<file path="src/rtl/dice_controller.sv">
// Roll-button capture for the dice game: synchronizes the raw button, detects
// its rising edge and latches the free-running die face into a stable register.
module dice_controller #(
    parameter int SYNC_STAGES = 2,
    parameter int FACE_MIN    = 1,
    parameter int FACE_MAX    = 6
) (
    input  logic       clk,
    input  logic       rst_n,
    input  logic       roll_btn,
    input  logic [2:0] running_value,
    output logic [2:0] stored_value,
    output logic       rolled
);

    localparam logic [2:0] FACE_LO = 3'(FACE_MIN);
    localparam logic [2:0] FACE_HI = 3'(FACE_MAX);

    function automatic logic face_legal(input logic [2:0] face);
        return (face >= FACE_LO) && (face <= FACE_HI);
    endfunction

    logic btn_s;
    logic btn_prev_p1;
    logic pending;
    logic press_evt;
    logic take;

    // Button synchronizer; zero stages feeds the raw input straight to the edge detector.
    generate
        if (SYNC_STAGES == 0) begin : g_nosync
            assign btn_s = roll_btn;
        end else begin : g_sync
            logic [SYNC_STAGES-1:0] sync_p;

            always_ff @(posedge clk or negedge rst_n) begin
                if (!rst_n) begin
                    sync_p <= '0;
                end else begin
                    sync_p[0] <= roll_btn;
                    for (int i = 1; i < SYNC_STAGES; i++) begin
                        sync_p[i] <= sync_p[i-1];
                    end
                end
            end

            assign btn_s = sync_p[SYNC_STAGES-1];
        end
    endgenerate

    // A press seen on an illegal face is remembered until the generator shows a legal one.
    always_comb begin
        press_evt = btn_s & ~btn_prev_p1;
        take      = (press_evt | pending) & face_legal(running_value);
    end

    // Edge-detect, pending flag and the captured face.
    always_ff @(posedge clk or negedge rst_n) begin
        if (!rst_n) begin
            btn_prev_p1  <= 1'b0;
            pending      <= 1'b0;
            stored_value <= 3'd0;
            rolled       <= 1'b0;
        end else begin
            btn_prev_p1 <= btn_s;
            pending     <= (press_evt | pending) & ~face_legal(running_value);
            rolled      <= take;
            if (take) begin
                stored_value <= running_value;
            end
        end
    end

endmodule

</file>
<file path="config.mk">
export PLATFORM = ihp-sg13g2
export DESIGN_NAME = dice_controller
export DESIGN_NICKNAME = d
export VERILOG_FILES = /design/src/rtl/dice_controller.sv
export SDC_FILE = /design/constraint.sdc
export NUM_CORES = 1
export LEC_CHECK = 0
export BUFFER_PORTS_ARGS = -buffer_cell sg13g2_buf_4
export CAP_MARGIN = 30
export CORE_AREA = 18 18 81 84
export CTS_CLUSTER_SIZE = 8
export DETAILED_ROUTE_END_ITERATION = 12
export DIE_AREA = 0 0 99 102
export HOLD_SLACK_MARGIN = 0.15
export PLACE_DENSITY = 0.33
export SLEW_MARGIN = 20
export SYNTH_ARGS = -nofsm -noshare
export SYNTH_HDL_FRONTEND = slang
export SYNTH_SLANG_ARGS = --single-unit
</file>
<file path="constraint.sdc">
create_clock -name clk -period 1.8 [get_ports clk]
set_clock_uncertainty 0.05 [all_clocks]
set_input_delay 0.27 -clock clk [delete_from_list [all_inputs] [get_ports clk]]
set_output_delay 0.27 -clock clk [all_outputs]
set_load 0.005 [all_outputs]
</file>
<file path="ihp-sg13g2_excerpts/config.mk">
# From ihp-sg13g2/config.mk (excerpt)
# The design's config.mk overrides what is set with ?=.
export DONT_USE_CELLS += \
sg13g2_lgcp_1 \
sg13g2_sighold \
sg13g2_slgcp_1 \
sg13g2_dfrbp_2
export IO_PLACER_V ?= Metal2
export IO_PLACER_H ?= Metal3
export MIN_ROUTING_LAYER    ?= Metal2
export MAX_ROUTING_LAYER    ?= Metal5
</file>
<file path="ihp-sg13g2_excerpts/tech.lef">
# From ihp-sg13g2/lef/sg13g2_tech.lef (excerpt)
LAYER Metal2
  TYPE ROUTING ;
  DIRECTION VERTICAL ;
  PITCH 0.48 ;
  WIDTH 0.20 ;
END Metal2
LAYER Metal3
  TYPE ROUTING ;
  DIRECTION HORIZONTAL ;
  PITCH 0.42 ;
  WIDTH 0.20 ;
END Metal3
LAYER Metal4
  TYPE ROUTING ;
  DIRECTION VERTICAL ;
  PITCH 0.48 ;
  WIDTH 0.20 ;
END Metal4
LAYER Metal5
  TYPE ROUTING ;
  DIRECTION HORIZONTAL ;
  PITCH 0.42 ;
  WIDTH 0.20 ;
END Metal5
# From ihp-sg13g2/lef/sg13g2_stdcell.lef (excerpt)
SITE CoreSite
  CLASS CORE ;
  SIZE 0.48 BY 3.78 ;
END CoreSite
</file>
<file path="ihp-sg13g2_excerpts/setRC.tcl">
# From ihp-sg13g2/setRC.tcl (excerpt)
# kohm/um and pF/um, for estimates until the routed wires are extracted.
set_layer_rc -layer Metal2 -resistance 2.53519E-03 -capacitance 1.69121E-04
set_layer_rc -layer Metal3 -resistance 1.54329E-03 -capacitance 1.82832E-04
set_layer_rc -layer Metal4 -resistance 6.31424E-04 -capacitance 1.66454E-04
set_layer_rc -layer Metal5 -resistance 6.84051E-04 -capacitance 8.57431E-05
set_wire_rc -signal -resistance 2.07259E-03 -capacitance 1.73072E-04
set_wire_rc -clock -resistance 2.48603E-03 -capacitance 1.44812E-04
</file>
<file path="ihp-sg13g2_excerpts/cells.lib">
/* Excerpt of the cell library that the flow read, with its values unchanged. It holds, for a
   selection of cell families, the type with the most instances after synthesis of the first run.
   Some cells of the worst setup path after synthesis of the first run are included. Delay tables
   are given for some arcs of that path. Where several tables fit an arc's edges, the slowest sets
   its delay; tables that set no delay on this path are left out. Other cells, attributes and tables
   are omitted. */
/* ihp-sg13g2/lib/sg13g2_stdcell_typ_1p20V_25C.lib */
library (sg13g2_stdcell_typ_1p20V_25C) {
  delay_model : table_lookup;
  capacitive_load_unit (1,pf);
  leakage_power_unit : "1pW";
  time_unit : "1ns";
  voltage_unit : "1V";
  nom_temperature : 25;
  nom_voltage : 1.2;
  operating_conditions (sg13g2_stdcell_typ_1p20V_25C) {
    process : 1;
    temperature : 25;
    voltage : 1.2;
  }
  lu_table_template (TIMING_DELAY_7x7ds1) {
    variable_1 : input_net_transition;
    variable_2 : total_output_net_capacitance;
  }
  cell (sg13g2_a21o_1) {
    area : 12.7008;
    pin (X) {
      direction : "output";
      function : "((A1*A2)+B1)";
      timing () {
        related_pin : "A2";
        timing_sense : positive_unate;
        timing_type : combinational;
        when : "!B1";
        cell_rise (TIMING_DELAY_7x7ds1) {
          index_1 ("0.0186, 0.0966, 0.174, 0.3294, 0.6408, 1.263, 2.5074");
          index_2 ("0.001, 0.0234, 0.039, 0.0648, 0.108, 0.18, 0.3");
          values ( \
            "0.0846909, 0.155278, 0.199183, 0.271057, 0.390935, 0.59023, 0.922085", \
            "0.117911, 0.188922, 0.232824, 0.304773, 0.424575, 0.62442, 0.95584", \
            "0.142171, 0.214277, 0.258252, 0.330322, 0.450171, 0.649512, 0.981379", \
            "0.17877, 0.252846, 0.296815, 0.3688, 0.488619, 0.687889, 1.01985", \
            "0.232075, 0.311295, 0.355585, 0.427341, 0.546953, 0.74658, 1.07855", \
            "0.304253, 0.394796, 0.439326, 0.510855, 0.629981, 0.829792, 1.16153", \
            "0.400099, 0.509819, 0.556676, 0.629451, 0.749362, 0.949057, 1.28164" \
          );
        }
      }
    }
    pin (A1) {
      direction : "input";
      capacitance : 0.00271758;
      rise_capacitance : 0.00270998;
      fall_capacitance : 0.00272519;
    }
    pin (A2) {
      direction : "input";
      capacitance : 0.00280734;
      rise_capacitance : 0.00285139;
      fall_capacitance : 0.00276328;
    }
    pin (B1) {
      direction : "input";
      capacitance : 0.00263163;
      rise_capacitance : 0.00269596;
      fall_capacitance : 0.00256731;
    }
  }
  cell (sg13g2_dfrbpq_1) {
    area : 48.9888;
    cell_leakage_power : 510.516;
    pin (Q) {
      direction : "output";
      function : "IQ";
    }
    pin (CLK) {
      direction : "input";
      capacitance : 0.00276968;
      rise_capacitance : 0.00296935;
      fall_capacitance : 0.00253673;
    }
    pin (D) {
      direction : "input";
      capacitance : 0.00141962;
      rise_capacitance : 0.00140953;
      fall_capacitance : 0.00142972;
    }
    pin (RESET_B) {
      direction : "input";
      capacitance : 0.00508666;
      rise_capacitance : 0.00509659;
      fall_capacitance : 0.00507838;
    }
    ff (IQ,IQN) {
      clear : "RESET_B'";
      clocked_on : "CLK";
      next_state : "D";
    }
  }
  cell (sg13g2_inv_1) {
    area : 5.4432;
    cell_leakage_power : 63.0032;
    pin (Y) {
      direction : "output";
      function : "!(A)";
    }
    pin (A) {
      direction : "input";
      capacitance : 0.00286745;
      rise_capacitance : 0.0029192;
      fall_capacitance : 0.00281571;
    }
  }
  cell (sg13g2_nor2_1) {
    area : 7.2576;
    cell_leakage_power : 82.9235;
    pin (Y) {
      direction : "output";
      function : "!(A+B)";
      timing () {
        related_pin : "A";
        timing_sense : negative_unate;
        timing_type : combinational;
        cell_rise (TIMING_DELAY_7x7ds1) {
          index_1 ("0.0186, 0.0966, 0.174, 0.3294, 0.6408, 1.263, 2.5074");
          index_2 ("0.001, 0.0234, 0.039, 0.0648, 0.108, 0.18, 0.3");
          values ( \
            "0.0419479, 0.172917, 0.262696, 0.410879, 0.65908, 1.07259, 1.76256", \
            "0.0656106, 0.20404, 0.294121, 0.442904, 0.691418, 1.10509, 1.79543", \
            "0.078468, 0.231196, 0.322426, 0.471306, 0.720053, 1.13415, 1.82326", \
            "0.0942048, 0.278964, 0.376611, 0.528871, 0.778382, 1.19248, 1.88214", \
            "0.113173, 0.354733, 0.468592, 0.635964, 0.89528, 1.31255, 2.0027", \
            "0.138483, 0.462657, 0.607311, 0.806095, 1.09842, 1.54006, 2.23976", \
            "0.171975, 0.607649, 0.801928, 1.06065, 1.41535, 1.92632, 2.68189" \
          );
        }
      }
    }
    pin (A) {
      direction : "input";
      capacitance : 0.00304068;
      rise_capacitance : 0.00301218;
      fall_capacitance : 0.00306918;
    }
    pin (B) {
      direction : "input";
      capacitance : 0.00291906;
      rise_capacitance : 0.00299277;
      fall_capacitance : 0.00284534;
    }
  }
  cell (sg13g2_nor2b_1) {
    area : 9.072;
    pin (Y) {
      direction : "output";
      function : "!(A+!B_N)";
      timing () {
        related_pin : "B_N";
        timing_sense : positive_unate;
        timing_type : combinational;
        cell_rise (TIMING_DELAY_7x7ds1) {
          index_1 ("0.0186, 0.0966, 0.174, 0.3294, 0.6408, 1.263, 2.5074");
          index_2 ("0.001, 0.0234, 0.039, 0.0648, 0.108, 0.18, 0.3");
          values ( \
            "0.0718906, 0.203199, 0.292994, 0.441362, 0.689935, 1.10338, 1.79305", \
            "0.105429, 0.236985, 0.327056, 0.475574, 0.724119, 1.13847, 1.82787", \
            "0.126989, 0.258726, 0.348764, 0.49739, 0.746092, 1.15988, 1.85035", \
            "0.15766, 0.290193, 0.380441, 0.529099, 0.777586, 1.19165, 1.88131", \
            "0.199678, 0.335331, 0.425212, 0.574097, 0.822785, 1.23694, 1.92687", \
            "0.257633, 0.399417, 0.489182, 0.638048, 0.887326, 1.3009, 1.99071", \
            "0.33249, 0.488753, 0.578974, 0.728364, 0.977157, 1.39116, 2.08124" \
          );
        }
      }
    }
    pin (A) {
      direction : "input";
      capacitance : 0.00292348;
      rise_capacitance : 0.00299738;
      fall_capacitance : 0.00284958;
    }
    pin (B_N) {
      direction : "input";
      capacitance : 0.00226593;
      rise_capacitance : 0.00229613;
      fall_capacitance : 0.00223574;
    }
  }
}
</file>
* Word level (Yosys, flattened, before mapping)
Index checks and enable logic that the tools add are counted.
** Cells by class
- $add $sub $neg :: 0
- Multiply operators :: 0
- Div/mod/pow operators :: 0
- Order comparisons :: 2
- Equality and inequality tests :: 0
- Shifts and indexed selects :: 0
- Muxes and demuxes :: 0
- Bitwise gates (word level) :: 6
- Reduce and logical (&&, ||, !) cells :: 1
** Operators by type and width (number)
- bitwise AND 1 bit :: 3
- >= comparator 3 x 1 -> 1 bit (second input constant) :: 1
- <= comparator 3 bit (second input constant) :: 1
- inverter 1 bit :: 2
- logical AND 1 bit :: 1
- bitwise OR 1 bit :: 1
** Word-level totals
- Register bits :: 8
- Latch bits :: 0
- RAM bits :: 0
- Memory bits (read-only) :: 0
- Input bits :: 6
- Output and inout port bits :: 4
- Logic and storage cells :: 14
- Memories :: 0

* Depth between registers and ports, before layout
Gate-level depths: netlist of the first run.
- Depth after elaboration :: 4
- Depth in mapped cells :: 3

* Worst setup path after synthesis of the first run
OpenSTA, ideal clock, no wires.
- Kind :: in2reg
- Start point :: input port running_value[1]
- End point :: register pending
- Setup time :: 120 ps
- Data arrival time :: 539 ps
- Path slack :: 1091 ps
- Stages :: 3
- Path buffers :: 0
- Cells stage by stage :: nor2_1 a21o_1 nor2b_1
** On the way
- Longest elaborated chain between the ends :: 4
- Elaborated cells on any way between the ends :: 5
- Those cells by class :: order compare: 2; bitwise: 2; reduce/logical: 1
** Ends and longest elaborated chain
- start, declared :: RTL line 11 : input logic [2:0] running_value,
- >= comparator 3 x 1 -> 1 bit or <= comparator 3 bit (tied branches) :: RTL line 20 : return (face >= FACE_LO) && (face <= FACE_HI);
- logical AND 1 bit * :: RTL line 20
- inverter 1 bit * :: RTL line 66 : pending <= (press_evt | pending) & ~face_legal(running_value);
- bitwise AND 1 bit * :: RTL line 66
- end signal, assigned :: RTL line 66
- end, declared :: RTL line 25 : logic pending;
Every way passes the cells marked *; elsewhere a longest branch is shown, timed or not.
A chain may end at the register's enable or synchronous reset.

* Final worst setup path of the first run
- Start point :: register stored_value[0]
- End point :: output port stored_value[0]
** RTL lines
- start, declared :: RTL line 12 : output logic [2:0] stored_value,
- start signal, assigned :: RTL line 69 : stored_value <= running_value;
No word-level cell between the ends.

* Cells and area after synthesis of the first run, for the excerpt's cell types
** Instances and area
- dfrbpq_1 :: number 8, total area 391.9 um^2
- nor2_1 :: number 4, total area 29.0 um^2
- inv_1 :: number 4, total area 21.8 um^2
- a21o_1 :: number 1, total area 12.7 um^2
- nor2b_1 :: number 1, total area 9.1 um^2
- types not in the excerpt (7) :: number 15, total area 172.4 um^2
- all cells :: number 33, total area 636.9 um^2

* Cell delays on the worst setup path before layout of the first run
OpenSTA, ideal clock, no wires.
** Start of the path
- Kind :: in2reg
- Input arrival :: 0.2700 ns
** Arcs
- nor2_1 :: arc A->Y, transitions fall->rise, input transition 0.0000 ns, fanout 2, output load 0.0064 pF, cell delay 0.0673 ns, arrival at the output 0.3373 ns
- a21o_1 :: arc A2->X, transitions rise->rise, input transition 0.0686 ns, fanout 2, output load 0.0053 pF, cell delay 0.1196 ns, arrival at the output 0.4569 ns
- nor2b_1 :: arc B_N->Y, transitions rise->rise, input transition 0.0377 ns, fanout 1, output load 0.0014 pF, cell delay 0.0825 ns, arrival at the output 0.5394 ns
** At the end point
- Data arrival time :: 0.5394 ns
- Required time :: 1.6300 ns
- Path slack :: 1.0905 ns

==> run summary, run 1 <==
* **Metal4 Wirelength** 13 um
* **peak clock frequency supported by timing** 1279 MHz
* **category of cells accounting for the largest share of critical-path delay** flip-flops
* **portion of synthesized cell area occupied by the leading cell type** 61.54%
* **maximum resistive drop on vdd** 0.7075 mV
* **starting density of the core** 15.88%
* **RePlAce Congestion** 0.4538
* **total via count after detailed routing** 261
* **Stages on worst setup path** 1
* **number of max-fanout violations in the final report** 0
* **worst slew margin relative to its limit** 94.83%
* **Area growth syn-to-layout** 29.91%
* **launching element type of the critical path** register
* **Boundary Pins** 10
* **critical path, cell by cell** buf_4
* **Pleak** 201.4 nW
* **launch point of the critical path** stored_value[0]
* **RSZ-0062 raised after global routing** false
* **Critical Path AT** 0.46 ns
* **count of max-cap constraint violations** 0
* **1st-iter DRT viols** 6
* **buffer depth of the longest clock path** 2
* **final antenna diode count** 0
* **total DRC errors in the routed layout** 0
* **chip width** 99 um
* **Chip Height** 102 um
* **vias per inst** 5.553
* **Post-Synthesis Mean Instance Area** 19.30 um2
* **CTS tree** done
* **n_taps** 0
* **CTS sink cnt** 8
* **last element of the critical path** stored_value[0]
* **pin slew with the least headroom to its limit** 0.1295 ns
* **final setup TNS** 0 ns
* **startpoint of the worst register-to-register path** btn_prev_p1
* **total gr overflow** 0
* **buffer and inverter count on the worst path** 1
* **worst min-delay path category** register to register
* **sequential area share after synthesis** 61.54%
* **post-synthesis instance area** 636.9 um2
* **uppermost routed layer** Metal4
* **hold violation count in the final report** 0
* **Critical Path RT** 1.48 ns
* **fraction of layout instances using a drive strength above 1** 27.66%
* **wire length of the first global-routing pass** 2023 um
* **Yosys top cell by area** sg13g2_dfrbpq_1
* **largest fanout on the critical path** 3
* **YS warnings** 1
* **Critical Path End Type** output pin
* **max-slew violation total from the final report** 0
* **number of nets with antenna violations after detailed routing** 0
* **crit-path max cell delay** 0.21 ns
* **worst reg-to-reg path cell count** 3
* **final period utilization** 43.44%
* **Final Total Pwr** 367.3 uW
* **clock transition at the registers of the reported paths** 0.05 ns
* **Clock H-tree levels** 1
* **WL per Instance** 24.43 um
* **detailed placer's ending HPWL** 840.7 um
* **count of different cell masters after synthesis** 12
* **overall fraction of global-route tracks in use** 1.940%
* **area inside the core boundary** 4010 um2
* **CP max-delay cell** sg13g2_dfrbpq_1
* **critical register-to-register path endpoint** stored_value[1]
* **most frequent cell after synthesis** sg13g2_dfrbpq_1
* **net count after synthesis** 39
* **clock latency on the worst-skew pair** 0.15 ns
* **number of global-route vias before repair** 312
* **hold path startpoint** g_sync.sync_p[1]
* **final net count** 55
* **clk root buf** sg13g2_buf_2
* **ys flop type** sg13g2_dfrbpq_1
* **synthesized instance count** 33
* **worst setup slack for register-to-register paths** 1.04 ns
* **status** complete, no violations
* **pin count of the biggest net entering global routing** 9
* **buffers added on ports** 9
* **number of iterations in the first detailed-routing pass** 4
* **clock buffer count from CTS** 3
* **endpoints failing setup** 0
* **wirelength, routed** 1148 um
* **dominant cells by area after synthesis** sg13g2_dfrbpq_1 62%, sg13g2_a221oi_1 6.8%, sg13g2_nand3b_1 6.0%
* **Total Die Area** 10100 um2
* **antenna violations before repair** 0
* **leading post-synthesis cells by instance count** 8 x sg13g2_dfrbpq_1, 4 x sg13g2_inv_1, 4 x sg13g2_nor2_1
* **critical path start-end classification** register to output pin
* **pwr/cell area** 443.9 nW/um2
* **Metal3 wire length** 481 um
* **flip-flop and latch count after synthesis** 8
* **DRT Metal2 WL** 652 um
* **count of standard-cell rows** 17
* **minimum clock period** 0.7819 ns
layout by cell type, fill, tap and decap left out:
cell type | synthesis | routed
sg13g2_buf_4 | 0 | 9
sg13g2_dfrbpq_1 | 8 | 8
sg13g2_inv_1 | 4 | 4
sg13g2_nor2_1 | 4 | 4
sg13g2_a221oi_1 | 3 | 3
sg13g2_nand3_1 | 3 | 3
sg13g2_o21ai_1 | 3 | 3
sg13g2_nand3b_1 | 3 | 3
sg13g2_buf_2 | 0 | 3
sg13g2_dlygate4sd3_1 | 0 | 2
sg13g2_nand2b_2 | 1 | 1
sg13g2_and2_1 | 1 | 1
sg13g2_and3_1 | 1 | 1
sg13g2_a21o_1 | 1 | 1
sg13g2_nor2b_1 | 1 | 1
metrics by stage:
step                util (%)  instances  cell area [um2]  hold slack [ns]  worst slack [ns]
CTS                    20.63         47            827.4           0.1820             1.000
finish                 20.63         47            827.4           0.1772             1.018
global route           20.63         47            827.4           0.1892            0.9657
floorplan                  -         33            636.9           0.1336             1.091
global placement       19.14         42            767.5           0.1351            0.9711
detailed placement     19.14         42            767.5           0.1342            0.9790
how the worst min path moves through the flow:
stage	end	slack (ns)	cells after the start
floorplan	g_sync.sync_p[1]	0.13	0
global placement	g_sync.sync_p[1]	0.14	0
detailed placement	g_sync.sync_p[1]	0.13	0
CTS	btn_prev_p1	0.18	0
global route	btn_prev_p1	0.19	0
finish	btn_prev_p1	0.18	0
power by group:
group          internal, mW  switching, mW  total [mW]
Combinational        0.0261         0.0171      0.0433
Clock                0.0330         0.0376      0.0707
Sequential            0.248        0.00506       0.253
cells by family (layout without fill, tap and decap cells):
family | count (synthesis) | after routing | share of synthesized area [%]
AOI/OAI and AO/OA | 7 | 7 | 13.11
buffers and inverters | 4 | 18 | 3.419
DFF | 8 | 8 | 61.54
and+or+nand+nor | 14 | 14 | 21.94
area by class of cell:
class / instances / area, um2
fillers: 291 / 3182
flip-flops and latches: 8 / 391.9
multi-input cells: 21 / 223.2
repair buffers: 11 / 163.3
clock buffers: 3 / 27.22
inverters: 4 / 21.77
layer usage:
layer	vias up	GRT usage [%]
Metal5	-	0
Metal3	3	3.010
Metal4	0	0
Metal1	153	-
Metal2	105	4.937
sequential cells by signal, summed over array words and instances (netlist names):
name,cells
stored_value,3
g_sync.sync_p,2
btn_prev_p1,1
pending,1
rolled,1
what timing repair did:
item / CTS / global route
resized for setup: 0 / 0
setup buffers: 0 / 0
endpoints found under the hold margin: 2 / 0
hold buffers: 2 / 0
Note: power is estimated with default switching activity, not from simulation.
==> run 2, diff against run 1 <==
clock period = 0.81 ns   (was 1.8 ns; I/O delays follow)
==> run 2 against run 1 <==
  * Routed wire length fell by 3.3%
  * Global-route usage fell by 0.14 points
  * Register-to-register slack lost 0.97 ns
  * Sequential share of layout area unchanged
  * Critical path type is now register to register
  * Critical endpoint is now stored_value[0]
  * Highest routed layer is now Metal3
==> run summary, run 2 (synthesized netlist as in run 1, its figures left out) <==
* **startpoint of the worst register-to-register path** btn_prev_p1, unchanged
* **max-slew violation total from the final report** 0, unchanged
* **combinational group share of total power** 11.8%, about the same
* **maximum resistive drop on vdd** 1.794 mV, was 0.7075 mV
* **n_taps** 0, unchanged
* **fraction of layout instances using a drive strength above 1** 27.66%, unchanged
* **largest fanout on the critical path** 7, was 3
* **wirelength, routed** 1110 um, was 1148 um
* **hold path startpoint** g_sync.sync_p[0], was g_sync.sync_p[1]
* **hold violation count in the final report** 0, unchanged
* **Critical Path End Type** register, was output pin
* **flip-flop count of the largest register after layout** 3, unchanged
* **final setup TNS** 0 ns, unchanged
* **area inside the core boundary** 4010 um2, unchanged
* **critical path start-end classification** register to register, was register to output pin
* **Area growth syn-to-layout** 29.91%, unchanged
* **overall fraction of global-route tracks in use** 1.804%, was 1.940%
* **pwr/cell area** 980.1 nW/um2, was 443.9 nW/um2
* **final antenna diode count** 0, unchanged
* **final net count** 55, unchanged
* **CTS sink cnt** 8, unchanged
* **DRT Metal2 WL** 663 um, was 652 um
* **Metal3 wire length** 447 um, was 481 um
* **power share of the clock group** 18.7%, was 19.3%
* **buffer depth of the longest clock path** 2, unchanged
* **number of max-fanout violations in the final report** 0, unchanged
* **switching power share of the total** 15.73%, was 16.27%
* **final period utilization** 90.95%
* **endpoints failing setup** 0, unchanged
* **detailed placer's ending HPWL** 875.7 um, was 840.7 um
* **total gr overflow** 0, unchanged
* **Pleak** 201.0 nW, was 201.4 nW
* **count of standard-cell rows** 17, unchanged
* **count of max-cap constraint violations** 0, unchanged
* **clock buffer count from CTS** 3, unchanged
* **buffers added on ports** 9, unchanged
* **most used cells in the layout excluding fill and tap cells** 9 x sg13g2_buf_4, 8 x sg13g2_dfrbpq_1, 4 x sg13g2_inv_1, 4 x sg13g2_nor2_1, unchanged
* **largest registers in the final layout** stored_value x3, g_sync.sync_p x2, unchanged
* **launching element type of the critical path** register, unchanged
* **number of iterations in the first detailed-routing pass** 2, was 4
* **cell-internal power** 683.1 uW, was 307.3 uW
* **critical register-to-register path endpoint** stored_value[0], was stored_value[1]
* **share of power burned in registers** 69.5%, was 69.0%
* **minimum clock period** 0.7367 ns
* **worst slew margin relative to its limit** 94.78%, was 94.83%
* **Final Total Pwr** 810.9 uW, was 367.3 uW
* **number of filler cells placed in the layout** 296, was 291
* **Hold Path Depth** 0, unchanged
* **worst slack at placement** 0.08655 ns, was 0.9790 ns
* **chip width** 99 um, unchanged
* **vias per inst** 5.574, was 5.553
* **Chip Height** 102 um, unchanged
* **total via count after detailed routing** 262, was 261
* **worst-case setup margin in the final layout** 0.07334 ns, was 1.018 ns
* **clk root buf** sg13g2_buf_2, unchanged
* **Critical Path RT** 0.79 ns, was 1.48 ns
* **wire length of the first global-routing pass** 1900 um, was 2023 um
* **worst min-delay path category** register to register, unchanged
* **1st-iter DRT viols** 18, was 6
* **pin count of the biggest net entering global routing** 9, unchanged
* **worst setup slack for register-to-register paths** 0.07 ns, was 1.04 ns
* **Placed Cells** 42, unchanged
* **Clock H-tree levels** 1, unchanged
* **WL per Instance** 23.62 um, was 24.43 um
* **clock latency on the worst-skew pair** 0.15 ns, about the same
* **leading cell type in the layout, fill and taps excluded** sg13g2_buf_4, unchanged
* **Boundary Pins** 10, unchanged
* **worst reg-to-reg path cell count** 3, unchanged
* **clock transition at the registers of the reported paths** 0.05 ns, about the same
* **Metal4 Wirelength** 0 um, was 13 um
* **uppermost routed layer** Metal3, was Metal4
* **CTS tree** done, unchanged
* **filler-free cell count of the finished design** 47, unchanged
* **net switching power figure** 127.6 uW, was 59.77 uW
* **peak clock frequency supported by timing** 1357 MHz
* **worst hold path endpoint** g_sync.sync_p[1], was btn_prev_p1
* **RSZ-0062 raised after global routing** false, unchanged
* **most flop-heavy register** stored_value, unchanged
* **status** complete, no violations, unchanged
* **utilization of the core after routing** 20.63%, unchanged
* **Total Die Area** 10100 um2, unchanged
* **Critical Path AT** 0.72 ns, was 0.46 ns
* **number of nets with antenna violations after detailed routing** 0, unchanged
* **starting density of the core** 15.88%, unchanged
* **pin slew with the least headroom to its limit** 0.1309 ns, was 0.1295 ns
* **number of global-route vias before repair** 301, was 312
* **antenna violations before repair** 0, unchanged
* **total DRC errors in the routed layout** 0, unchanged
* **RePlAce Congestion** 0.4540, was 0.4538
==> run 2: cell counts in the layout (fill, tap and decap cells not counted) <==
No cell type changed its count.
==> run 2: layout make-up <==
cell class / instances / area (um2) / share of cell area (%)
inverter: 4 / 21.77 / 2.632
sequential: 8 / 391.9 / 47.37
multi-input combinational: 21 / 223.2 / 26.97
clock buffer: 3 / 27.22 / 3.289
timing repair buffer: 11 / 163.3 / 19.74
==> run 2: worst max-delay path, stage by stage (launching register included) <==
cell and delay, ns:
sg13g2_dfrbpq_1 0.17, sg13g2_nand2b_2 0.15, sg13g2_a221oi_1 0.16, sg13g2_nand3b_1 0.10
==> run 2: worst max path at each step <==
stage                      from               to  slack (ns)  cells past startpoint
finish              btn_prev_p1  stored_value[0]        0.07                      3
floorplan           btn_prev_p1  stored_value[0]        0.14                      3
global route        btn_prev_p1  stored_value[2]      0.0005                      3
global placement    btn_prev_p1  stored_value[0]        0.09                      3
detailed placement  btn_prev_p1  stored_value[0]        0.09                      3
CTS                 btn_prev_p1  stored_value[2]        0.07                      3
==> run 2: per-layer routing <==
layer,track usage [%],vias up
Metal1,-,154
Metal2,4.513,108
Metal3,2.861,0
Metal4,0,0
Metal5,0,-
==> run 2: power groups by stage <==
stage / sequential (mW) / combinational, mW / clock (mW)
floorplan: 0.568 / 0.0352 / 0
global placement: 0.571 / 0.0932 / 0
detailed placement: 0.570 / 0.0919 / 0
CTS: 0.564 / 0.0988 / 0.162
global route: 0.565 / 0.109 / 0.182
finish: 0.563 / 0.0955 / 0.152
==> run 2: through the flow <==
| step | cell area [um2] | hold slack (ns) |
|---|---|---|
| final | 827.4 | 0.1482 |
| after CTS | 827.4 | 0.1506 |
| after global placement | 767.5 | 0.1362 |
| after global routing | 827.4 | 0.1622 |
| after floorplan | 636.9 | 0.1037 |
| after detailed placement | 767.5 | 0.1371 |
==> run 2: timing repair <==
item,4_1_cts,5_1_grt
resized for setup,0,0
setup endpoints to repair,0,1
hold endpoints to repair,9,0
setup buffers,0,0
hold buffers,2,0
==> run 3, diff against run 2 <==
CORE_AREA = 20 20 83 86   (was 18 18 81 84)
DIE_AREA = 0 0 103 106   (was 0 0 99 102)
GPL_TIMING_DRIVEN = 0   (was not set)
==> run 3 against run 2 <==
  * Clock-buffer cell count unchanged
  * Power increased by 0.46%
  * Critical endpoint is now stored_value[2]
  * Sequential power about the same
==> run summary, run 3 (synthesized netlist as in run 1, its figures left out) <==
* **total DRC errors in the routed layout** 0, unchanged
* **final setup TNS** 0 ns, unchanged
* **leading cell type in the layout, fill and taps excluded** sg13g2_buf_4, unchanged
* **number of cells upsized or downsized after cts** 0, unchanged
* **count of max-cap constraint violations** 0, unchanged
* **total via count after detailed routing** 258, was 262
* **WL per Instance** 22.65 um, was 23.62 um
* **worst slack at placement** 0.07256 ns, was 0.08655 ns
* **worst slew margin relative to its limit** 95.23%, was 94.78%
* **starting density of the core** 16.87%, was 15.88%
* **minimum clock period** 0.7449 ns, was 0.7367 ns
* **CTS sink cnt** 8, unchanged
* **antenna violations before repair** 0, unchanged
* **clock buffer count from CTS** 3, unchanged
* **buffers added on ports** 9, unchanged
* **1st-iter DRT viols** 23, was 18
* **peak clock frequency supported by timing** 1343 MHz, was 1357 MHz
* **number of max-fanout violations in the final report** 0, unchanged
* **fraction of layout instances using a drive strength above 1** 27.08%, was 27.66%
* **launching element type of the critical path** register, unchanged
* **total gr overflow** 0, unchanged
* **combined area of the multi-input logic cells** 223.2 um2, unchanged
* **Clock H-tree levels** 1, unchanged
* **critical path start-end classification** register to register, unchanged
* **clock transition at the registers of the reported paths** 0.05 ns, about the same
* **Final Total Pwr** 814.7 uW, was 810.9 uW
* **Area growth syn-to-layout** 32.48%, was 29.91%
* **most used cells in the layout excluding fill and tap cells** 9 x sg13g2_buf_4, 8 x sg13g2_dfrbpq_1, 4 x sg13g2_inv_1, 4 x sg13g2_nor2_1, unchanged
* **flip-flop count of the largest register after layout** 3, unchanged
* **number of global-route vias before repair** 278, was 301
* **final net count** 56, was 55
* **n_taps** 0, unchanged
* **maximum resistive drop on vdd** 1.732 mV, was 1.794 mV
* **final period utilization** 91.96%, was 90.95%
* **most flop-heavy register** stored_value, unchanged
* **buffer depth of the longest clock path** 2, unchanged
* **RSZ-0062 raised after global routing** false, unchanged
* **detailed placer's ending HPWL** 861.7 um, was 875.7 um
* **largest registers in the final layout** stored_value x3, g_sync.sync_p x2, unchanged
* **hold violation count in the final report** 0, unchanged
* **worst min-delay path category** register to register, unchanged
* **Boundary Pins** 10, unchanged
* **status** complete, no violations, unchanged
* **count of standard-cell rows** 16, was 17
* **clk root buf** sg13g2_buf_2, unchanged
* **Total Die Area** 10920 um2, was 10100 um2
* **Pleak** 186.4 nW, was 201.0 nW
* **overall fraction of global-route tracks in use** 1.609%, was 1.804%
* **max-slew violation total from the final report** 0, unchanged
* **utilization of the core after routing** 22.36%, was 20.63%
* **Critical Path AT** 0.73 ns, was 0.72 ns
* **Chip Height** 106 um, was 102 um
* **number of nets with antenna violations after detailed routing** 0, unchanged
* **clock latency on the worst-skew pair** 0.15 ns, about the same
* **area inside the core boundary** 3774 um2, was 4010 um2
* **wirelength, routed** 1087 um, was 1110 um
* **largest fanout on the critical path** 7, unchanged
* **pin count of the biggest net entering global routing** 9, unchanged
* **flip-flop and latch area** 391.9 um2, unchanged
* **wire length of the first global-routing pass** 1756 um, was 1900 um
* **Critical Path End Type** register, unchanged
* **pwr/cell area** 965.6 nW/um2, was 980.1 nW/um2
* **Critical Path RT** 0.79 ns, about the same
* **pin slew with the least headroom to its limit** 0.1197 ns, was 0.1309 ns
* **CTS tree** done, unchanged
* **final antenna diode count** 0, unchanged
* **RePlAce Congestion** 0.4729, was 0.4540
* **number of iterations in the first detailed-routing pass** 3, was 2
* **worst-case setup margin in the final layout** 0.06513 ns, was 0.07334 ns
* **number of filler cells placed in the layout** 270, was 296
* **vias per inst** 5.375, was 5.574
* **chip width** 103 um, was 99 um
* **endpoints failing setup** 0, unchanged
==> run 3: changes by cell type in the layout (fill, tap and decap cells not counted), sizes merged <==
| cell | previous run | this run |
|---|---|---|
| dlygate4sd3 | 2 | 3 |
==> run 3: timing repair <==
action / in CTS / in global routing
endpoints found under the hold margin: 10 / 0
setup endpoints to repair: 0 / 1
setup buffers: 0 / 0
hold buffers: 3 / 0
==> run 3: critical path, cell delays in order, from the launching register on <==
cell and delay, ns:
sg13g2_dfrbpq_1 0.17, sg13g2_nand2b_2 0.15, sg13g2_a221oi_1 0.16, sg13g2_nand3b_1 0.10
==> run 3: layout make-up <==
class,count,area share (%)
multi-input cells,21,26.45
clock buffers,3,3.226
inverters,4,2.581
flip-flops and latches,8,46.45
repair buffers,12,21.29
==> run 3: path summary, 6_finish.rpt <==
| path | to | slack [ns] | start | depth (start not counted) |
|---|---|---|---|---|
| max reg2reg | stored_value[2] | 0.07 | btn_prev_p1 | 3 |
| max | stored_value[2] | 0.07 | btn_prev_p1 | 3 |
| min reg2reg | btn_prev_p1 | 0.17 | g_sync.sync_p[1] | 0 |
| min | btn_prev_p1 | 0.17 | g_sync.sync_p[1] | 0 |
| max in group asynchronous | stored_value[1] | 0.18 | rst_n | 2 |
| min in group asynchronous | rolled | 0.51 | rst_n | 2 |
==> run 3: power breakdown <==
group | switching (mW) | internal (mW)
combinational | 0.0392 | 0.0606
sequential | 0.0114 | 0.552
clock | 0.0781 | 0.0730
==> run 3: metrics by stage <==
stage               std cells  hold slack [ns]  cell area [um2]
floorplan                  33           0.1037            636.9
global placement           42           0.1341            767.5
detailed placement         42           0.1348            767.5
CTS                        48           0.1694            843.7
global route               48           0.1749            843.7
finish                     48           0.1728            843.7
==> run 3: per-layer routing <==
| metal | global-route usage [%] | vias to the layer above | routed length, um |
|---|---|---|---|
| Metal2 | 4.276 | 103 | 639 |
| Metal4 | 0 | 0 | 2 |
| Metal1 | - | 153 | - |
| Metal5 | 0 | - | 0 |
| Metal3 | 2.436 | 2 | 445 |
